[config.mk]
export PLATFORM = ihp-sg13g2
export DESIGN_NAME = snax_hwpe_periph_regfile_flat
export DESIGN_NICKNAME = d
export VERILOG_FILES = /design/src/rtl/snax_hwpe_regfile_pkg.sv /design/src/rtl/snax_hwpe_periph_regfile_if.sv /design/src/rtl/snax_hwpe_periph_resp.sv /design/src/rtl/snax_hwpe_periph_regfile.sv /design/src/flat_wrapper.sv
export SDC_FILE = /design/constraint.sdc
export NUM_CORES = 1
export LEC_CHECK = 0
export BUFFER_PORTS_ARGS = -buffer_cell sg13g2_buf_2
export CAP_MARGIN = 15
export CELL_PAD_IN_SITES_DETAIL_PLACEMENT = 1
export CELL_PAD_IN_SITES_GLOBAL_PLACEMENT = 2
export CORE_UTILIZATION = 39
export CTS_CLUSTER_SIZE = 6
export DETAILED_ROUTE_END_ITERATION = 7
export PLACE_DENSITY_LB_ADDON = 0.15
export SLEW_MARGIN = 20
export SYNTH_ARGS = -nofsm -noshare
export SYNTH_HDL_FRONTEND = slang
export SYNTH_HIERARCHICAL = 1
export SYNTH_SLANG_ARGS = --single-unit
export TNS_END_PERCENT = 30
[constraint.sdc]
create_clock -name clk_i -period 3.86 [get_ports clk_i]
set_input_delay 0.193 -clock clk_i [delete_from_list [all_inputs] [get_ports clk_i]]
set_output_delay 0.193 -clock clk_i [all_outputs]
set_load 0.1 [all_outputs]
[src/rtl/snax_hwpe_regfile_pkg.sv]
// -----------------------------------------------------------------------------
// snax_hwpe_regfile_pkg
// Shared definitions for the SNAX HWPE peripheral register file:
//   - word-index constants of the register map (byte address >> 2)
//   - job FSM state encoding
//   - STATUS register bit positions
//   - byte-enable merge helper
// -----------------------------------------------------------------------------
package snax_hwpe_regfile_pkg;

  // Register map, expressed as word index (add[7:2])
  localparam logic [5:0] TriggerAddr = 6'd0;
  localparam logic [5:0] StatusAddr  = 6'd1;
  localparam logic [5:0] ClearAddr   = 6'd2;
  localparam logic [5:0] CntAddr     = 6'd3;
  localparam logic [5:0] JobBase     = 6'd16;

  // STATUS layout: busy flag in bit 0, done counter starting at bit 8
  localparam int unsigned StatusBusyBit = 0;
  localparam int unsigned StatusCntLsb  = 8;

  typedef enum logic {
    IDLE    = 1'b0,
    RUNNING = 1'b1
  } job_state_t;

  // Merge wdata into old_val for every byte lane whose enable is set
  function automatic logic [31:0] apply_be(input logic [31:0] old_val,
                                           input logic [31:0] wdata,
                                           input logic [3:0]  be);
    logic [31:0] res;
    res = old_val;
    for (int b = 0; b < 4; b++) begin
      if (be[b]) begin
        res[8*b +: 8] = wdata[8*b +: 8];
      end else begin
        res[8*b +: 8] = old_val[8*b +: 8];
      end
    end
    return res;
  endfunction

endpackage

[src/rtl/snax_hwpe_periph_regfile_if.sv]
// -----------------------------------------------------------------------------
// snax_hwpe_periph_regfile_if
// 32-bit HWPE periph bus: request channel (req/gnt/add/wen/be/data/id) and
// response channel (r_valid/r_data/r_id).
//   master modport : the controller issuing transactions
//   slave modport  : the register file answering them
// wen = 1 means read, wen = 0 means write.
// -----------------------------------------------------------------------------
interface snax_hwpe_periph_regfile_if #(
  parameter int unsigned IdWidth = 5
) ();

  logic               req;
  logic               gnt;
  logic [31:0]        add;
  logic               wen;
  logic [3:0]         be;
  logic [31:0]        data;
  logic [IdWidth-1:0] id;
  logic [31:0]        r_data;
  logic               r_valid;
  logic [IdWidth-1:0] r_id;

  modport master (
    output req, add, wen, be, data, id,
    input  gnt, r_data, r_valid, r_id
  );

  modport slave (
    input  req, add, wen, be, data, id,
    output gnt, r_data, r_valid, r_id
  );

endinterface

[src/rtl/snax_hwpe_periph_resp.sv]
// -----------------------------------------------------------------------------
// snax_hwpe_periph_resp
// Grant / response stage of a periph target. A request is granted only while
// no response is outstanding, so a requester holding req high until r_valid
// is never accepted twice; throughput is one transaction every two cycles.
// An accepted request produces r_valid one cycle later with the captured id
// and data; r_id/r_data are zero whenever r_valid is low.
// Ports:
//   clk_i, rst_ni   clock, asynchronous active-low reset
//   req_i, gnt_o    request valid / combinational grant
//   accept_o        request accepted this cycle (req & gnt)
//   id_i, rdata_i   id and response data captured on accept
//   r_valid_o, r_id_o, r_data_o  registered response
// -----------------------------------------------------------------------------
module snax_hwpe_periph_resp #(
  parameter int unsigned IdWidth = 5
) (
  input  logic               clk_i,
  input  logic               rst_ni,
  input  logic               req_i,
  output logic               gnt_o,
  output logic               accept_o,
  input  logic [IdWidth-1:0] id_i,
  input  logic [31:0]        rdata_i,
  output logic               r_valid_o,
  output logic [IdWidth-1:0] r_id_o,
  output logic [31:0]        r_data_o
);

  logic               r_valid_r;
  logic [IdWidth-1:0] r_id_r;
  logic [31:0]        r_data_r;

  assign gnt_o    = req_i & ~r_valid_r;
  assign accept_o = gnt_o;

  // Response register: loaded on accept, cleared otherwise
  always_ff @(posedge clk_i or negedge rst_ni) begin
    if (!rst_ni) begin
      r_valid_r <= 1'b0;
      r_id_r    <= {IdWidth{1'b0}};
      r_data_r  <= 32'd0;
    end else if (accept_o) begin
      r_valid_r <= 1'b1;
      r_id_r    <= id_i;
      r_data_r  <= rdata_i;
    end else begin
      r_valid_r <= 1'b0;
      r_id_r    <= {IdWidth{1'b0}};
      r_data_r  <= 32'd0;
    end
  end

  assign r_valid_o = r_valid_r;
  assign r_id_o    = r_id_r;
  assign r_data_o  = r_data_r;

endmodule

[src/rtl/snax_hwpe_periph_regfile.sv]
// -----------------------------------------------------------------------------
// snax_hwpe_periph_regfile
// Periph-bus register file of one SNAX HWPE accelerator: TRIGGER, STATUS,
// SOFT_CLEAR, DONE_CNT control registers plus NumJobRegs job registers at
// word index 16+. Issues a one-cycle start pulse to the engine, tracks the
// job with an IDLE/RUNNING FSM, counts completed jobs (saturating) and raises
// a one-cycle completion event.
// Ports:
//   clk_i, rst_ni   clock, asynchronous active-low reset
//   periph          periph bus, slave side
//   cfg_o           job registers flattened, register k at [32k+31:32k]
//   start_o         one-cycle job start pulse
//   done_i          one-cycle job completion pulse from the engine
//   busy_o          job in progress
//   evt_o           one-cycle completion event
// Build option SNAX_HWPE_REGFILE_SHADOW_EN: job registers are double-buffered;
// bus accesses use the shadow copy (writable while RUNNING), cfg_o shows the
// active copy, refreshed from the shadow when the job is started.
// -----------------------------------------------------------------------------
module snax_hwpe_periph_regfile
  import snax_hwpe_regfile_pkg::*;
#(
  parameter int unsigned NumJobRegs = 8,
  parameter int unsigned IdWidth    = 5,
  parameter int unsigned CntWidth   = 8
) (
  input  logic                     clk_i,
  input  logic                     rst_ni,
  snax_hwpe_periph_regfile_if.slave periph,
  output logic [NumJobRegs*32-1:0] cfg_o,
  output logic                     start_o,
  input  logic                     done_i,
  output logic                     busy_o,
  output logic                     evt_o
);

  localparam int unsigned JobIdxW = (NumJobRegs > 1) ? $clog2(NumJobRegs) : 1;
  localparam logic [5:0]  JobEnd  = JobBase + 6'(NumJobRegs);

  logic [5:0]          word_idx_s;
  logic [5:0]          job_off_s;
  logic [JobIdxW-1:0]  job_idx_s;
  logic                job_hit_s;
  logic                accept_s;
  logic                wr_s;
  logic                trig_wr_s;
  logic                clr_wr_s;
  logic                cnt_wr_s;
  logic                job_wr_s;
  logic                done_ev_s;
  logic [31:0]         status_s;
  logic [31:0]         rdata_s;
  logic                unused_s;

  job_state_t          state_r, state_next_s;
  logic [CntWidth-1:0] cnt_r, cnt_next_s;
  logic                start_r, start_next_s;
  logic                evt_r, evt_next_s;

  // ---------------------------------------------------------------------------
  // Grant / response stage
  // ---------------------------------------------------------------------------
  snax_hwpe_periph_resp #(
    .IdWidth (IdWidth)
  ) i_resp (
    .clk_i     (clk_i),
    .rst_ni    (rst_ni),
    .req_i     (periph.req),
    .gnt_o     (periph.gnt),
    .accept_o  (accept_s),
    .id_i      (periph.id),
    .rdata_i   (rdata_s),
    .r_valid_o (periph.r_valid),
    .r_id_o    (periph.r_id),
    .r_data_o  (periph.r_data)
  );

  // ---------------------------------------------------------------------------
  // Address decode
  // ---------------------------------------------------------------------------
  assign word_idx_s = periph.add[7:2];
  assign job_off_s  = word_idx_s - JobBase;
  assign job_idx_s  = job_off_s[JobIdxW-1:0];
  assign job_hit_s  = (word_idx_s >= JobBase) && (word_idx_s < JobEnd);

  assign wr_s      = accept_s & ~periph.wen;
  assign trig_wr_s = wr_s & (word_idx_s == TriggerAddr) & (periph.be != 4'b0000);
  assign clr_wr_s  = wr_s & (word_idx_s == ClearAddr);
  assign cnt_wr_s  = wr_s & (word_idx_s == CntAddr);
  assign job_wr_s  = wr_s & job_hit_s;

  // Address bits outside the word index carry no meaning here
  assign unused_s = ^{periph.add[31:8], periph.add[1:0], job_off_s[5:JobIdxW]};

  // ---------------------------------------------------------------------------
  // Job registers
  // ---------------------------------------------------------------------------
`ifdef SNAX_HWPE_REGFILE_SHADOW_EN
  logic [31:0] shadow_r [NumJobRegs];
  logic [31:0] active_r [NumJobRegs];

  // Shadow takes every bus write; active copy is refreshed on job start
  always_ff @(posedge clk_i or negedge rst_ni) begin
    if (!rst_ni) begin
      for (int k = 0; k < NumJobRegs; k++) begin
        shadow_r[k] <= 32'd0;
        active_r[k] <= 32'd0;
      end
    end else if (clr_wr_s) begin
      for (int k = 0; k < NumJobRegs; k++) begin
        shadow_r[k] <= 32'd0;
        active_r[k] <= 32'd0;
      end
    end else begin
      if (job_wr_s) begin
        shadow_r[job_idx_s] <= apply_be(shadow_r[job_idx_s], periph.data, periph.be);
      end
      if (start_next_s) begin
        active_r <= shadow_r;
      end
    end
  end

  for (genvar k = 0; k < NumJobRegs; k++) begin : g_cfg
    assign cfg_o[32*k +: 32] = active_r[k];
  end
`else
  logic [31:0] job_r [NumJobRegs];

  // Single copy; locked against bus writes while a job runs
  always_ff @(posedge clk_i or negedge rst_ni) begin
    if (!rst_ni) begin
      for (int k = 0; k < NumJobRegs; k++) begin
        job_r[k] <= 32'd0;
      end
    end else if (clr_wr_s) begin
      for (int k = 0; k < NumJobRegs; k++) begin
        job_r[k] <= 32'd0;
      end
    end else if (job_wr_s && (state_r == IDLE)) begin
      job_r[job_idx_s] <= apply_be(job_r[job_idx_s], periph.data, periph.be);
    end
  end

  for (genvar k = 0; k < NumJobRegs; k++) begin : g_cfg
    assign cfg_o[32*k +: 32] = job_r[k];
  end
`endif

  // ---------------------------------------------------------------------------
  // Job FSM and done counter
  // ---------------------------------------------------------------------------

  // Next-state logic; a SOFT_CLEAR write overrides any coinciding done_i
  always_comb begin
    state_next_s = state_r;
    cnt_next_s   = cnt_r;
    start_next_s = 1'b0;
    evt_next_s   = 1'b0;
    done_ev_s    = 1'b0;
    if (clr_wr_s) begin
      state_next_s = IDLE;
      cnt_next_s   = {CntWidth{1'b0}};
    end else begin
      case (state_r)
        IDLE: begin
          if (trig_wr_s) begin
            state_next_s = RUNNING;
            start_next_s = 1'b1;
          end else begin
            state_next_s = IDLE;
          end
        end
        RUNNING: begin
          // A trigger arriving now is ignored, even together with done_i
          if (done_i) begin
            state_next_s = IDLE;
            evt_next_s   = 1'b1;
            done_ev_s    = 1'b1;
          end else begin
            state_next_s = RUNNING;
          end
        end
        default: begin
          state_next_s = IDLE;
        end
      endcase
      // A DONE_CNT write wins over a simultaneous increment
      if (cnt_wr_s) begin
        cnt_next_s = {CntWidth{1'b0}};
      end else if (done_ev_s && (cnt_r != {CntWidth{1'b1}})) begin
        cnt_next_s = cnt_r + {{(CntWidth-1){1'b0}}, 1'b1};
      end else begin
        cnt_next_s = cnt_r;
      end
    end
  end

  // FSM state, counter and pulse outputs
  always_ff @(posedge clk_i or negedge rst_ni) begin
    if (!rst_ni) begin
      state_r <= IDLE;
      cnt_r   <= {CntWidth{1'b0}};
      start_r <= 1'b0;
      evt_r   <= 1'b0;
    end else begin
      state_r <= state_next_s;
      cnt_r   <= cnt_next_s;
      start_r <= start_next_s;
      evt_r   <= evt_next_s;
    end
  end

  assign start_o = start_r;
  assign evt_o   = evt_r;
  assign busy_o  = (state_r == RUNNING);

  // ---------------------------------------------------------------------------
  // Read data mux (sampled by the response stage on accept)
  // ---------------------------------------------------------------------------

  // Register value for the addressed word; writes return zero
  always_comb begin
    status_s                            = 32'd0;
    status_s[StatusBusyBit]             = busy_o;
    status_s[StatusCntLsb +: CntWidth]  = cnt_r;
    rdata_s                             = 32'd0;
    if (periph.wen) begin
      case (word_idx_s)
        StatusAddr: rdata_s = status_s;
        CntAddr:    rdata_s = 32'(cnt_r);
        default: begin
          if (job_hit_s) begin
`ifdef SNAX_HWPE_REGFILE_SHADOW_EN
            rdata_s = shadow_r[job_idx_s];
`else
            rdata_s = job_r[job_idx_s];
`endif
          end else begin
            rdata_s = 32'd0;
          end
        end
      endcase
    end else begin
      rdata_s = 32'd0;
    end
  end

endmodule

[src/flat_wrapper.sv]
// flat-port wrapper written by rule: the top's interface ports become plain ports
module snax_hwpe_periph_regfile_flat import snax_hwpe_regfile_pkg::*;
#(
  parameter int unsigned NumJobRegs = 8,
  parameter int unsigned IdWidth    = 5,
  parameter int unsigned CntWidth   = 8
)
  (clk_i, rst_ni, cfg_o, start_o, done_i, busy_o, evt_o, periph_req, periph_add, periph_wen, periph_be, periph_data, periph_id, periph_gnt, periph_r_data, periph_r_valid, periph_r_id);
  snax_hwpe_periph_regfile_if #(.IdWidth(IdWidth)) periph_i ();
  input  logic clk_i;
  input  logic rst_ni;
  output logic [NumJobRegs*32-1:0] cfg_o;
  output logic start_o;
  input  logic done_i;
  output logic busy_o;
  output logic evt_o;
  input wire logic [$bits(periph_i.req)-1:0] periph_req;
  input wire logic [$bits(periph_i.add)-1:0] periph_add;
  input wire logic [$bits(periph_i.wen)-1:0] periph_wen;
  input wire logic [$bits(periph_i.be)-1:0] periph_be;
  input wire logic [$bits(periph_i.data)-1:0] periph_data;
  input wire logic [$bits(periph_i.id)-1:0] periph_id;
  output wire logic [$bits(periph_i.gnt)-1:0] periph_gnt;
  output wire logic [$bits(periph_i.r_data)-1:0] periph_r_data;
  output wire logic [$bits(periph_i.r_valid)-1:0] periph_r_valid;
  output wire logic [$bits(periph_i.r_id)-1:0] periph_r_id;
  assign periph_i.req = periph_req;
  assign periph_i.add = periph_add;
  assign periph_i.wen = periph_wen;
  assign periph_i.be = periph_be;
  assign periph_i.data = periph_data;
  assign periph_i.id = periph_id;
  assign periph_gnt = periph_i.gnt;
  assign periph_r_data = periph_i.r_data;
  assign periph_r_valid = periph_i.r_valid;
  assign periph_r_id = periph_i.r_id;
  snax_hwpe_periph_regfile #(.NumJobRegs(NumJobRegs), .IdWidth(IdWidth), .CntWidth(CntWidth)) u_core (.clk_i(clk_i), .rst_ni(rst_ni), .periph(periph_i), .cfg_o(cfg_o), .start_o(start_o), .done_i(done_i), .busy_o(busy_o), .evt_o(evt_o));
endmodule
# ---- Word-level counts from Yosys, hierarchy flattened
# Index checks and enable logic that the tools add are counted.
dict set report word_totals {
  ff_bits 305
  inputBits 78
  out_inout_bits 298
  word_cells 83
}
dict set report classes {
  add_sub_neg 2
  n_lt_le_gt_ge 4
  n_eq_ne 4
  muxes 39
  bitwise_logic 11
  n_reduce_logical 8
}
# operator count
set op_table {}
lappend op_table {{two-way mux 256 bit} 2}
lappend op_table {{bitwise mux 256 bit} 1}
lappend op_table {{two-way mux 32 bit} 6}
lappend op_table {{two-way mux 8 bit} 15}
lappend op_table {{binary-select mux 32 bit (select 3 bit)} 1}
lappend op_table {{demux 32 bit (select 3 bit)} 1}
lappend op_table {{one-hot mux 32 bit (2 select lines)} 1}
lappend op_table {{equality test 6 x 2 -> 1 bit (second input constant)} 2}
lappend op_table {{two-way mux 1 bit} 10}
lappend op_table {{adder 8 x 1 -> 8 bit (second input constant)} 1}
lappend op_table {{!= test 8 bit (second input constant)} 1}
lappend op_table {{AND 1 bit} 7}
lappend op_table {{equality test 6 x 1 -> 1 bit (second input constant)} 1}
lappend op_table {{greater-or-equal comparator 6 x 5 -> 1 bit (second input constant)} 1}
lappend op_table {{zero test 6 bit} 1}
lappend op_table {{< comparator 6 x 5 -> 1 bit (second input constant)} 1}
lappend op_table {{two-way mux 5 bit} 1}
lappend op_table {{greater-or-equal comparator 4 bit (second input constant)} 1}
lappend op_table {{logical AND 1 bit} 4}
lappend op_table {{< comparator 4 x 1 -> 1 bit (second input constant)} 1}
lappend op_table {{inverter 3 -> 4 bit} 1}
lappend op_table {{nonzero test 4 bit} 1}
lappend op_table {{inverter 1 bit} 3}
lappend op_table {{nonzero test 3 bit} 1}
lappend op_table {{3 further kinds} 3}

# ---- Depth between registers and ports, before layout
# Gate-level depths: netlist of the first run.
dict set report depth {
  ltp_word 11
  ltp_mapped 11
  mapped_depth_nobuf 6
}

# ---- Hierarchy
# Netlist of the first run, hierarchy kept.
# mod instances cells_per_inst area_per_inst_um2 seq_area_each_um2
set modules_own_cells {}
lappend modules_own_cells {snax_hwpe_periph_regfile 1 1235 23840.6 13080.0}
lappend modules_own_cells {snax_hwpe_periph_resp 1 81 2340.6 1861.6}

# ---- Worst setup path after synthesis of the first run
# Ideal clock, no wire load.
dict set report synth_path {
  path_kind {register to register}
  startpoint {register u_core.i_resp.r_valid_r (netlist: u_core/i_resp/r_valid_o)}
  endpoint {register u_core.job_r (netlist bit u_core/cfg_o[225])}
  setup_time_ps 127
  t_arrival_ps 1427
  t_required_ps 3733
  slack_ps 2306
  path_stages_with_launch 11
  n_path_buf 5
  synth_period_minus_slack_ps 1554
  path_cell_list {dfrbpq_1 nor2b_2 buf_8 buf_16 nand2b_2 buf_2 nor3_2 nand3_1 buf_4 buf_8 o21ai_1}
}
dict set report synth_via {
  elab_chain_len 6
  elab_cells_between_ends 8
  cone_classes {mux (1); bitwise (5); reduce/logical (2)}
}
# element line_no
set synth_lines {}
lappend synth_lines {{from (decl)} snax_hwpe_periph_resp.sv:30} ;# logic r_valid_r;
lappend synth_lines {{from (signal assigned)} snax_hwpe_periph_resp.sv:40} ;# r_valid_r <= 1'b0;
lappend synth_lines {{from (signal assigned)} snax_hwpe_periph_resp.sv:44} ;# r_valid_r <= 1'b1;
lappend synth_lines {{from (signal assigned)} snax_hwpe_periph_resp.sv:48} ;# r_valid_r <= 1'b0;
lappend synth_lines {{inverter 1 bit (*)} snax_hwpe_periph_resp.sv:34} ;# assign gnt_o = req_i & ~r_valid_r;
lappend synth_lines {{AND 1 bit (*)} snax_hwpe_periph_resp.sv:34}
lappend synth_lines {{net u_core.accept_s} snax_hwpe_periph_regfile.sv:44} ;# logic accept_s;
lappend synth_lines {{AND 1 bit (*)} snax_hwpe_periph_regfile.sv:86} ;# assign wr_s = accept_s & ~periph.wen;
lappend synth_lines {{AND 1 bit} snax_hwpe_periph_regfile.sv:90} ;# assign job_wr_s = wr_s & job_hit_s;
lappend synth_lines {{logical AND 1 bit} snax_hwpe_periph_regfile.sv:140} ;# end else if (job_wr_s && (state_r == IDLE)) begin
lappend synth_lines {{nonzero test 2 bit (no source line)} --}
lappend synth_lines {{to (signal, indexed assignment)} snax_hwpe_periph_regfile.sv:141} ;# job_r[job_idx_s] <= apply_be(job_r[job_idx_s], periph.data, periph.be);
lappend synth_lines {{to (decl)} snax_hwpe_periph_regfile.sv:128} ;# logic [31:0] job_r [NumJobRegs];
# Mark *: on every way through the listed nets, which the timed path passes. The rest lies on a longest branch.
# A chain may end at the register's enable or synchronous reset.

# ---- Final worst setup path of the first run
dict set report layout_path {
  startpoint {register u_core.i_resp.r_valid_r (netlist: u_core/i_resp/r_valid_o)}
  endpoint {register u_core.job_r (netlist bit u_core/cfg_o[215])}
}
dict set report layout_via {
  elab_chain_len 6
  elab_cells_between_ends 8
  cone_classes {mux (1); bitwise (5); reduce/logical (2)}
}
# element line_no
set layout_lines {}
lappend layout_lines {{inverter 1 bit (*)} snax_hwpe_periph_resp.sv:34}
lappend layout_lines {{AND 1 bit (*)} snax_hwpe_periph_resp.sv:34}
lappend layout_lines {{AND 1 bit (*)} snax_hwpe_periph_regfile.sv:86}
lappend layout_lines {{AND 1 bit} snax_hwpe_periph_regfile.sv:90}
lappend layout_lines {{logical AND 1 bit} snax_hwpe_periph_regfile.sv:140}
lappend layout_lines {{nonzero test 2 bit (no source line)} --}
# Mark *: on every way between the ends. The rest lies on a longest branch, timed or not.

==> results summary, run 1 <==
The worst slew margin relative to its limit is 70.75%. Metal2 is the most crowded layer. The critical path goes through nor2b_2 > nand2b_2 > nor3_2 > and2_1 > nand3_1 > buf_1 > buf_1 > buf_1 > o21ai_1. The top cell types in the final layout, fill and taps aside, are 352 x buf_2, 305 x dfrbpq_1, 282 x o21ai_1. The peak ir drop on the vdd network is 6.245 mV.

Among cell families on the critical path, the largest total delay comes from simple AND/OR/NAND/NOR gates. The flow ran to the end, and the final reports show no timing, DRC or antenna violations. After routing the design area is 31720 um2. The start-to-end type of the worst setup path is flop to flop. The horizontal die dimension is 294.1 um. On the worst path, the slowest cell contributes a delay of 0.41 ns. The die span in y came out at 294.1 um. The HPWL after detailed placement came out at 60290 um. The worst clock skew came out at 0.007999 ns. The maximum fanout along the worst path came out at 8. The share of cells above drive strength 1 came out at 24.43%. Counting flops and latches in the post-synthesis netlist gives 305. The maximum root-to-sink buffer count came out at 3. In this run the cell area of the synthesized design comes to 26180 um2.

Synthesis produced a netlist whose cell count is 1316. In this design, the critical path's most frequently occurring cell is buf_1. The detailed router's first-iteration violation count is 543. The capture point of the worst reg-to-reg path is u_core/cfg_o[215]$_DFFE_PN0P_. Detailed routing inserted a total of 11640 vias. Timing would allow up to 0.4629 GHz. The worst setup path is captured at a flop. In this run the worst setup path begins at u_core/i_resp/r_valid_o$_DFF_PN0_. The post-CTS setup-driven buffer insertion count is 0. The design internal power is 6.928 mW.

The cell area after placement is 28880 um2. Together, buffers and inverters on the worst path number 3. TritonCTS built the clock tree. In the final design database the tool counted 1838 nets. The die outline area is 86490 um2. The number of nets with antenna violations after detailed routing is 0. The area overhead of the layout relative to synthesis is 21.14%.

The wire length of the first global-routing pass is 109500 um. Setup repair after global routing left no endpoint under its margin. The number of max-slew violations in the final report was 0. The overall global routing resource usage came out at 11.39%. For the pin with the worst max-slew slack, the measured transition is 0.7335 ns. In this run the core area contains 68 standard-cell rows. The share of total power dissipated in sequential elements is 51.8%. The path class of the tightest hold or removal check is input pin to flop. The power density over the cells is 275.0 nW/um2. The count of TritonRoute iterations in the first routing pass is 4. For hold timing, the worst endpoint is u_core/i_resp/r_valid_o$_DFF_PN0_. Wires add up to 77400 um. The number of global-route vias before repair is 12490. The post-route DRC violation count is 0. The switching share of power came out at 20.54%. The max-fanout violation count came out at 0.

In this run the clock root is driven by a buf_8. The library cell used most frequently in the layout, excluding fill and tap cells, is buf_2. The Metal2 routing resource usage after global routing came out at 27.13%. The post-layout minimum cycle time is 2.160 ns. The total CTS buffers came out at 60.

The clock transition at the registers of the reported paths is 0.02 ns. The switching component of the power came out at 1.791 mW. The H-tree was split into 3 levels.

The worst setup path is launched from a flop. In this run the critical register-to-register path is launched from u_core/i_resp/r_valid_o$_DFF_PN0_. Across the placement rows, the number of tap cells is 0.

Combinational logic is responsible for 10.1% of the overall power. The final global-route overflow total is 0. The number of inserted diodes came out at 0. The number of primary I/O pins came out at 376. The number of vias per cell is 6.599. The cell depth of the worst min-delay path is 2. The final estimated routing congestion in global placement came out at 0.5470. The setup TNS after final layout came out at 0 ns. The tool flagged a number of max-cap violations equal to 0. The maximum number of pins on one net before global-route repair came out at 9. The total number of clock tree sinks came out at 305. The logic depth of the worst register-to-register path came out at 9. The initial cell density of the core came out at 39.37%.

The share of the yosys chip area belonging to registers is 57.07%. The count of cell types in the netlist came out at 34. In the global route stage, Metal4 resource usage came out at 0.05429%.

Summed over all cells, the static leakage comes to 2254 nW. The final hold violation count came out at 0. The register-to-register setup slack is 1.70 ns. The floorplan step defined a core boundary enclosing 66500 um2. The per-instance average area after synthesis is 19.89 um2. The number of failing setup endpoints in the final timing report is 0. After layout, the worst path uses 55.97% of the clock period.

In this run the most critical hold path is launched from periph_req. The arrival time reported for the critical path endpoint came out at 2.35 ns. The global routing Metal3 resource utilization came out at 19.08%. Among all stages on the critical path, the largest delay is contributed by nand3_1.

The number of antenna violations at the first check in global routing is 0. The number of warnings printed during yosys synthesis is 5. The later-pin clock latency in the skew report is 0.34 ns.

The number of gates given a new drive strength after cts came out at 0. The portion of total power attributed to the clock network came out at 38.1%. Dividing the detail-routed wire length by the instance count gives 43.88 um.

The required time at the endpoint of the critical path is 4.05 ns. When the netlist entered floorplanning its net count stood at 1394. The port buffer count came out at 349.
-- Yosys cell counts --
library cell | instances | area share (%)
a21oi_1 | 17 | 0.59
or2_1 | 2 | 0.069
nor2_1 | 36 | 1.0
nand2b_2 | 1 | 0.055
buf_2 | 65 | 2.3
a21oi_2 | 1 | 0.055
xor2_1 | 5 | 0.28
a22oi_1 | 16 | 0.66
xnor2_1 | 2 | 0.11
mux2_1 | 32 | 2.2
nand3_1 | 6 | 0.21
nand4_1 | 2 | 0.083
buf_1 | 30 | 0.83
buf_4 | 30 | 1.7
nor4_1 | 5 | 0.21
nand2_2 | 6 | 0.25
nand2b_1 | 19 | 0.66
nor3_1 | 7 | 0.24
nor2b_1 | 1 | 0.035
mux4_1 | 64 | 9.3
and3_1 | 1 | 0.049
inv_1 | 36 | 0.75
nand2_1 | 260 | 7.2
o21ai_1 | 282 | 9.8
nor3_2 | 4 | 0.25
dfrbpq_1 | 305 | 57
and4_1 | 3 | 0.17
nand3b_1 | 2 | 0.097
buf_8 | 14 | 1.3
and2_1 | 56 | 1.9
nor2b_2 | 1 | 0.049
or3_1 | 1 | 0.049
nor2_2 | 1 | 0.042
buf_16 | 3 | 0.52
-- worst register-to-register path: stages, from the launching register on --
cell      delay, ns
dfrbpq_1       0.18
nor2b_2        0.14
nand2b_2       0.19
nor3_2         0.14
and2_1         0.19
nand3_1        0.41
buf_1          0.26
buf_1          0.16
buf_1          0.20
o21ai_1        0.15
-- repair_timing --
item | in CTS | in global routing
hold endpoints to repair | 5 | 0
hold buffers | 5 | 0
setup endpoints to repair | 0 | 0
-- final cells by class --
type	instances	area, um2
Inverter	36	196.0
Clock inverter	1	5.443
Fill cell	4270	34780
Clock buffer	65	2752
Sequential cell	305	14940
Multi-Input combinational cell	833	9335
Timing Repair Buffer	524	4487
-- registers in the layout (all words and copies together), names as in the netlist --
signal and cells:
u_core/busy_o 1, u_core/cfg_o 256, u_core/cnt_r 8, u_core/evt_o 1, u_core/i_resp/r_data_o 32, u_core/i_resp/r_id_o 5, u_core/i_resp/r_valid_o 1, u_core/start_o 1
-- how the worst max path moves through the flow --
stage	cells after the start	endpoint	slack (ns)
after floorplan	10	u_core/cfg_o[225]$_DFFE_PN0P_	2.31
after detailed placement	9	u_core/cfg_o[190]$_DFFE_PN0P_	1.46
after global routing	9	u_core/cfg_o[213]$_DFFE_PN0P_	1.58
after global placement	9	u_core/cfg_o[187]$_DFFE_PN0P_	1.52
final	9	u_core/cfg_o[215]$_DFFE_PN0P_	1.70
after CTS	9	u_core/cfg_o[215]$_DFFE_PN0P_	1.72
-- logic make-up (layout without fill, tap and decap cells) --
logic type	after synthesis	count (layout)	share of synthesized area (%)
muxes	96	96	11.53
xor gates and xnor gates	7	7	0.3881
buffers and inverters	178	626	7.277
and+or+nand+nor	414	414	12.65
DFF	305	305	57.07
AOI/OAI and AO/OA	316	316	11.08
-- routing by layer --
| metal | vias up | wire (um) |
|---|---|---|
| Metal2 | 5778 | 39790 |
| Metal4 | 4 | 1259 |
| Metal5 | - | 26 |
| Metal3 | 164 | 36320 |
| Metal1 | 5695 | - |
-- stage by stage --
| stage | instances | setup slack [ns] | total power [mW] | utilization (%) | hold slack, ns |
|---|---|---|---|---|---|
| final | 1764 | 1.700 | 8.721 | 47.69 | 0.07282 |
| after global routing | 1764 | 1.582 | 8.899 | 47.69 | 0.03737 |
| after CTS | 1764 | 1.722 | 8.725 | 47.69 | 0.04897 |
| after detailed placement | 1693 | 1.455 | 5.431 | 43.42 | 0.2900 |
| after global placement | 1693 | 1.515 | 5.422 | 43.42 | 0.2845 |
| after floorplan | 1316 | 2.306 | 5.183 | - | 0.2795 |
-- power groups by stage --
stage / Clock [mW] / Sequential, mW / Combinational [mW]
after floorplan: 0 / 4.91 / 0.269
after global routing: 3.45 / 4.53 / 0.924
final: 3.32 / 4.52 / 0.881
after global placement: 0 / 4.55 / 0.874
after CTS: 3.32 / 4.52 / 0.886
after detailed placement: 0 / 4.55 / 0.882
No activity file was read; power rests on OpenSTA's default activity.
==> run 2, diff against run 1 <==
--- a/config.mk
+++ b/config.mk
@@ -9,7 +9,7 @@
 export CAP_MARGIN = 15
 export CELL_PAD_IN_SITES_DETAIL_PLACEMENT = 1
 export CELL_PAD_IN_SITES_GLOBAL_PLACEMENT = 2
-export CORE_UTILIZATION = 39
+export CORE_UTILIZATION = 37
 export CTS_CLUSTER_SIZE = 6
 export DETAILED_ROUTE_END_ITERATION = 7
 export PLACE_DENSITY_LB_ADDON = 0.15
==> constraint.sdc (replaced) <==
create_clock -name clk_i -period 2.15 [get_ports clk_i]
set_input_delay 0.1075 -clock clk_i [delete_from_list [all_inputs] [get_ports clk_i]]
set_output_delay 0.1075 -clock clk_i [all_outputs]
set_load 0.1 [all_outputs]
==> run 2 against run 1 <==
Against the previous run:
- register-to-register slack worse by 1.5 ns
- cell count increased by 2.3%
- worst hold slack worse by 0.029 ns
- highest routed layer is now Metal4
==> results summary, run 2 (same netlist as run 1, synthesis figures left out) <==
The required time at the endpoint of the critical path came out at 2.35 ns (-1.70 ns). The smallest hold slack came out at 0.04402 ns (-0.02880 ns). The maximum number of pins on one net before global-route repair is 9 (unchanged).

The port buffer count came out at 349 (unchanged). The final estimated routing congestion in global placement is 0.5842 (+6.8%). The level count of the clock H-tree is 3 (unchanged). Leaving out fill and tap cells, the most frequent cell in the layout is buf_2. The worst clock skew is 0.01323 ns (+0.005234 ns). The ratio of final minimum period to clock period came out at 91.57% (+36 points). The clock transition at the registers of the reported paths is 0.03 ns (about the same). The number of vias per cell was 6.567 (-0.50%). The net total in the final layout came to 1878 (+2.2%). The number of max-slew violations in the final report is 0 (unchanged).

The number of core rows is 70 (+2.9%). The depth of the critical timing path with buffers and inverters included was 8 (-1). The number of inserted diodes was 0 (unchanged).

The total via count after detailed routing came out at 11850 (+1.8%). The number of nets with antenna violations after detailed routing is 0 (unchanged). The later-pin clock latency in the skew report came to 0.34 ns (about the same).

STA classifies the critical path startpoint as a flop. Setup repair after global routing left no endpoint under its margin. The root cell of the clock tree is buf_8.

The relative contribution of sequential cells to total power came out at 51.8% (about the same). The number of primary I/O pins is 376 (unchanged). TritonCTS built the clock tree. In this run the worst hold path is classified as input pin to async pin. The number of filler cells placed in the layout is 4564 (+6.9%). The die outline area was 90610 um2 (+4.8%). The start-to-end type of the worst setup path is flop to flop. The number of tap cells inserted is 0 (unchanged).

The portion of total power attributed to the clock network came out at 38.1% (about the same). The wire length of the first global-routing pass is 113000 um (+3.2%). The number of failing setup endpoints in the final timing report is 0 (unchanged).

The maximum fanout along the worst path came to 8 (unchanged). The largest delay contributor family on the critical path is compound AO/OA/AOI/OAI gates. The max-cap violation count is 0 (unchanged).

The total CTS buffers is 60 (unchanged). The share of total power in combinational logic is 10.2% (about the same). The post-route DRC violation count is 0 (unchanged).

The flow ran to the end, and the final reports show no timing, DRC or antenna violations. The area of the core is 70240 um2 (+5.6%). The critical path goes through nor2b_2 > nand2b_2 > buf_1 > nor4_1 > o21ai_1 > buf_1 > nand2_1 > o21ai_1. The origin of the critical flop-to-flop path is u_core/i_resp/r_valid_o$_DFF_PN0_. The overall global routing resource usage came out at 11.25% (-0.13 points). The final hold violation count is 0 (unchanged). The logic depth of the worst register-to-register path came out at 8 (-1). The number of antenna violations at the first check in global routing came to 0 (unchanged).

The switching component of the power is 3.219 mW (+80%). The horizontal die dimension came to 301.0 um (+2.3%). The total number of clock tree sinks is 305 (unchanged).

The critical path startpoint is u_core/i_resp/r_valid_o$_DFF_PN0_. The worst slew margin relative to its limit is 62.04% (-8.7 points). The area of the multi-input gates was 9335 um2 (unchanged). The detailed router's first-iteration violation count came out at 604 (+11%). The initial cell density of the core was 37.28% (-2.1 points). The count of buffer and inverter cells on the critical path is 2 (-1). The power density over the cells came out at 488.0 nW/um2 (+77%).

The most critical setup path has its endpoint at u_core/cfg_o[203]$_DFFE_PN0P_. The peak ir drop on the vdd network is 9.631 mV (+54%). The max-fanout violation count came out at 0 (unchanged).

The post-layout minimum cycle time is 1.969 ns (-0.1916 ns). The share of cells above drive strength 1 is 25.55% (+1.1 points). The storage element area is 14940 um2 (unchanged). The leakage power was 2463 nW (+9.3%). The post-CTS setup-driven buffer insertion count came out at 0 (unchanged). The stage delay of the slowest cell on the critical path was 0.74 ns (+0.33 ns).

The mean routed wirelength per cell came to 44.26 um (+0.88%). The register-to-register setup slack came out at 0.18 ns (-1.52 ns). The final global-route overflow total is 0 (unchanged). STA classifies the critical path endpoint as a flop. In the layout the commonest cells are 375 x buf_2, 305 x dfrbpq_1, 282 x o21ai_1. The die span in y came out at 301.0 um (+2.3%). The setup TNS after final layout is 0 ns (unchanged).

For this design, the slowest cell found on the critical path is o21ai_1. The actual slew at the worst max-slew pin came out at 0.9518 ns (+0.2184 ns). The total wirelength of the detailed-routed design came out at 79850 um (+3.2%).

The maximum root-to-sink buffer count came out at 3 (unchanged). The switching share of power is 20.54% (about the same). Compared with the post-synthesis result, the final layout area differs by 22.67%.

The arrival time reported for the critical path endpoint came out at 2.16 ns (-0.19 ns). The HPWL after detailed placement is 62390 um (+3.5%). The timing-limited maximum frequency is 0.5079 GHz (+9.7%).

The count of TritonRoute iterations in the first routing pass is 4 (unchanged). The endpoint identified for the worst register-to-register timing path is u_core/cfg_o[203]$_DFFE_PN0P_. The design internal power is 12.45 mW (+80%). The number of global-route vias before repair is 12780 (+2.3%). The number of flip-flops in the largest register came out at 256 (unchanged).
-- run 2: worst min path at each step --
stage	from	end	slack, ns	depth (start not counted)
after floorplan	periph_id[0]	u_core/i_resp/r_id_o[0]$_DFF_PN0_	0.19	1
final	rst_ni	u_core/cfg_o[87]$_DFFE_PN0P_	0.04	1
after CTS	rst_ni	u_core/cfg_o[87]$_DFFE_PN0P_	0.02	1
after detailed placement	periph_id[4]	u_core/i_resp/r_id_o[4]$_DFF_PN0_	0.26	2
after global placement	periph_id[0]	u_core/i_resp/r_id_o[0]$_DFF_PN0_	0.26	2
after global routing	rst_ni	u_core/cfg_o[87]$_DFFE_PN0P_	0.03	1
-- run 2: cell type report --
cell class                 count  share of cell area (%)
multi-input combinational    833                   29.06
clock buffer                  65                   8.570
inverter                      36                  0.6101
sequential                   305                   46.52
clock inverter                 1                 0.01695
timing repair buffer         564                   15.22
-- run 2: timing repair --
action / 4_1_cts / 5_1_grt
hold buffers: 6 / 0
gates resized for setup: 0 / 0
hold endpoints to repair: 6 / 0
setup endpoints to repair: 0 / 0
-- run 2: power by group through the flow --
stage | registers, mW | clock network, mW | logic (mW)
2_1_floorplan | 8.82 | 0 | 0.484
3_3_place_gp | 8.17 | 0 | 1.58
3_5_place_dp | 8.17 | 0 | 1.60
4_1_cts | 8.11 | 5.98 | 1.61
5_1_grt | 8.13 | 6.20 | 1.67
6_report | 8.11 | 5.97 | 1.59
-- run 2: metal layers --
metal   vias to the layer above  routed length (um)  GRT usage [%]
Metal4                        0                1075         0.1838
Metal2                     5922               40450          25.88
Metal3                      142               38320          19.49
Metal5                        -                   0              0
Metal1                     5782                   -              -
-- run 2: metrics by stage --
stage / instances / area [um2] / setup slack, ns / utilization [%] / power, mW
finish: 1804 / 32120 / 0.1812 / 45.73 / 15.67
global route: 1804 / 32120 / 0.05639 / 45.73 / 16.00
CTS: 1804 / 32120 / 0.1675 / 45.73 / 15.70
detailed placement: 1732 / 29260 / 0.1546 / 41.66 / 9.769
global placement: 1732 / 29260 / 0.1763 / 41.66 / 9.751
floorplan: 1316 / 26180 / 0.5960 / - / 9.305
==> run 3, diff against run 2 <==
--- a/config.mk
+++ b/config.mk
@@ -8,8 +8,8 @@
 export BUFFER_PORTS_ARGS = -buffer_cell sg13g2_buf_2
 export CAP_MARGIN = 15
 export CELL_PAD_IN_SITES_DETAIL_PLACEMENT = 1
-export CELL_PAD_IN_SITES_GLOBAL_PLACEMENT = 2
-export CORE_UTILIZATION = 37
+export CELL_PAD_IN_SITES_GLOBAL_PLACEMENT = 1
+export CORE_UTILIZATION = 39
 export CTS_CLUSTER_SIZE = 6
 export DETAILED_ROUTE_END_ITERATION = 7
 export PLACE_DENSITY_LB_ADDON = 0.15
==> run 3 against run 2 <==
Against the previous run:
- via count rose by 0.53%
- highest routed layer unchanged
- critical path type unchanged
- critical endpoint is now u_core/cfg_o[78]$_DFFE_PN0P_
- utilization rose by 2.6 points
- die area fell by 4.5%
- worst setup slack improved by 0.12 ns
- critical path depth fell by 2
- register-to-register slack improved by 0.12 ns
- worst hold slack improved by 0.060 ns
- largest power group unchanged
- power barely moved
- clock power barely moved
- cell count fell by 0.28%
==> results summary, run 3 (same netlist as run 1, synthesis figures left out) <==
The flow ran to the end, and the final reports show no timing, DRC or antenna violations. The maximum root-to-sink buffer count is 3 (unchanged). Leaving out fill and tap cells, the most frequent cells in the layout are 373 x buf_2, 305 x dfrbpq_1, 282 x o21ai_1. The total via count after detailed routing came out at 11910 (+0.53%). The logic depth of the worst register-to-register path was 6 (-2). The worst setup path is of the flop to flop kind. The leakage power is 2226 nW (-9.6%). The number of gates given a new drive strength after cts is 0 (unchanged). The stage delay of the slowest cell on the critical path is 0.77 ns (+0.03 ns). The final estimated routing congestion in global placement is 0.5586 (-4.4%). The maximum number of pins on one net before global-route repair was 9 (unchanged). The count of TritonRoute iterations in the first routing pass is 5 (+1). Setup repair after global routing left no endpoint under its margin. In this run the worst hold path is classified as input pin to flop. The endpoint identified for the worst register-to-register timing path is u_core/cfg_o[78]$_DFFE_PN0P_.

The library cell used most frequently in the layout, excluding fill and tap cells, is buf_2. The final global-route overflow total came out at 0 (unchanged). The max-cap violation count is 0 (unchanged). The maximum fanout along the worst path came to 8 (unchanged). The required time at the endpoint of the critical path came out at 2.34 ns (about the same). CTS placed an instance of buf_8 at the clock tree root. The area of the core is 66500 um2 (-5.3%).

The number of core rows is 68 (-2.9%). The type of origin of the critical path is a flop. The smallest hold slack came to 0.1042 ns (+0.06019 ns). The setup TNS after final layout is 0 ns (unchanged). The total wirelength of the detailed-routed design came out at 78450 um (-1.8%). The net total in the final layout came out at 1873 (-0.27%). The number of tap cells inserted is 0 (unchanged). The number of primary I/O pins came out at 376 (unchanged). The number of failing setup endpoints in the final timing report was 0 (unchanged). The peak ir drop on the vdd network is 17.37 mV (+80%). The type of destination of the critical path is a flop. The number of antenna violations at the first check in global routing came out at 0 (unchanged). The detailed router's first-iteration violation count came out at 700 (+16%). In this run the critical register-to-register path is launched from u_core/busy_o$_DFF_PN0_. The number of filler cells placed in the layout was 4256 (-6.7%). The initial cell density of the core came out at 39.37% (+2.1 points).

The clock transition at the registers of the reported paths came out at 0.02 ns (about the same). The worst slew margin relative to its limit is 59.99% (-2.0 points). The HPWL after detailed placement is 60980 um (-2.3%).

The overall global routing resource usage was 11.51% (+0.26 points). The post-layout minimum cycle time is 1.847 ns (-0.1220 ns). The later-pin clock latency in the skew report was 0.34 ns (about the same). The port buffer count came out at 349 (unchanged).

The wire length of the first global-routing pass was 110900 um (-1.9%). The mean routed wirelength per cell is 43.60 um (-1.5%). Among the stages of the critical path, the cell type that occurs most often is o21ai_1. The ratio of final minimum period to clock period came to 85.90% (-5.7 points).

The arrival time reported for the critical path endpoint came out at 2.04 ns (-0.12 ns). The horizontal die dimension came out at 294.1 um (-2.3%). The die outline area is 86490 um2 (-4.5%). The launch point of the worst hold path is periph_req.

The total CTS buffers is 60 (unchanged). The max-fanout violation count came out at 0 (unchanged). The number of max-slew violations in the final report came out at 0 (unchanged).

The power density over the cells is 487.3 nW/um2 (-0.14%). The worst hold path terminates at u_core/i_resp/r_valid_o$_DFF_PN0_. The number of nets with antenna violations after detailed routing came to 0 (unchanged).

The level count of the clock H-tree is 3 (unchanged). The post-CTS setup-driven buffer insertion count is 0 (unchanged). Among all stages on the critical path, the largest delay is contributed by o21ai_1. The timing-limited maximum frequency was 0.5415 GHz (+6.6%).

The core occupancy in the finished layout came to 48.33% (+2.6 points). The number of global-route vias before repair came out at 12790 (+0.10%). Counting instances, the worst hold path has a depth of 3.

The count of hold-fix buffers inserted at cts came out at 6 (unchanged). The worst clock skew is 0.01208 ns (-0.001152 ns). The final hold violation count is 0 (unchanged). Traced cell by cell, the critical path runs through nand2b_1 > nor3_2 > o21ai_1 > buf_1 > nand2_1 > o21ai_1. The number of vias per cell came out at 6.620 (+0.81%). The area overhead of the layout relative to synthesis is 22.77% (about the same). The share of cells above drive strength 1 was 25.79% (+0.24 points).

The total number of clock tree sinks came out at 305 (unchanged). TritonCTS built the clock tree. The number of flip-flops in the largest register was 256 (unchanged). The post-route DRC violation count is 0 (unchanged). The register-to-register setup slack came to 0.30 ns (+0.12 ns). The number of inserted diodes was 0 (unchanged). The die span in y came out at 294.1 um (-2.3%).

The actual slew at the worst max-slew pin is 1.003 ns (+0.05126 ns).
run 3: changes by cell type in the layout (fill, tap and decap cells not counted):
cell | previous run | this run
buf_2 | 375 | 373
buf_8 | 10 | 13
buf_4 | 6 | 8
buf_1 | 176 | 168
run 3: area by class of cell:
cell class,instances,area [um2],share of cell area (%)
timing repair buffer,559,4912,15.28
clock buffer,65,2752,8.563
sequential,305,14940,46.49
multi-input combinational,833,9335,29.04
clock inverter,1,5.443,0.01693
inverter,36,196.0,0.6097
run 3: layer usage:
metal	vias to the layer above	wire, um	track usage (%)
Metal1	5780	-	-
Metal3	174	37180	19.61
Metal4	0	1149	0
Metal2	5955	40120	27.08
Metal5	-	0	0
run 3: how the worst max path moves through the flow:
stage / from / to / slack, ns
6_report: u_core/busy_o$_DFF_PN0_ / u_core/cfg_o[78]$_DFFE_PN0P_ / 0.30
3_3_place_gp: periph_add[6] / u_core/cfg_o[70]$_DFFE_PN0P_ / 0.14
5_1_grt: u_core/busy_o$_DFF_PN0_ / u_core/cfg_o[73]$_DFFE_PN0P_ / 0.07
3_5_place_dp: periph_add[6] / u_core/cfg_o[73]$_DFFE_PN0P_ / 0.17
4_1_cts: u_core/busy_o$_DFF_PN0_ / u_core/cfg_o[73]$_DFFE_PN0P_ / 0.22
2_1_floorplan: u_core/i_resp/r_valid_o$_DFF_PN0_ / u_core/cfg_o[225]$_DFFE_PN0P_ / 0.60
run 3: per-stage QoR:
| stage | total power [mW] | cells | setup WS [ns] | instance area [um2] |
|---|---|---|---|---|
| 3_3_place_gp | 9.748 | 1727 | 0.1446 | 29290 |
| 2_1_floorplan | 9.305 | 1316 | 0.5960 | 26180 |
| 4_1_cts | 15.68 | 1799 | 0.2175 | 32140 |
| 5_1_grt | 16.00 | 1799 | 0.07323 | 32140 |
| 3_5_place_dp | 9.764 | 1727 | 0.1682 | 29290 |
| 6_report | 15.66 | 1799 | 0.3032 | 32140 |
run 3: power by group:
group / switching [mW] / internal (mW)
clock: 1.90 / 4.06
sequential: 0.134 / 7.97
combinational: 1.18 / 0.421
run 3: critical path: cells and delay by family (launching register included):
| kind | cells | cell delay (ns) |
|---|---|---|
| buffers and inverters | 1 | 0.34 |
| DFF | 1 | 0.25 |
| and+or+nand+nor | 3 | 0.30 |
| AOI/OAI and AO/OA | 2 | 0.81 |
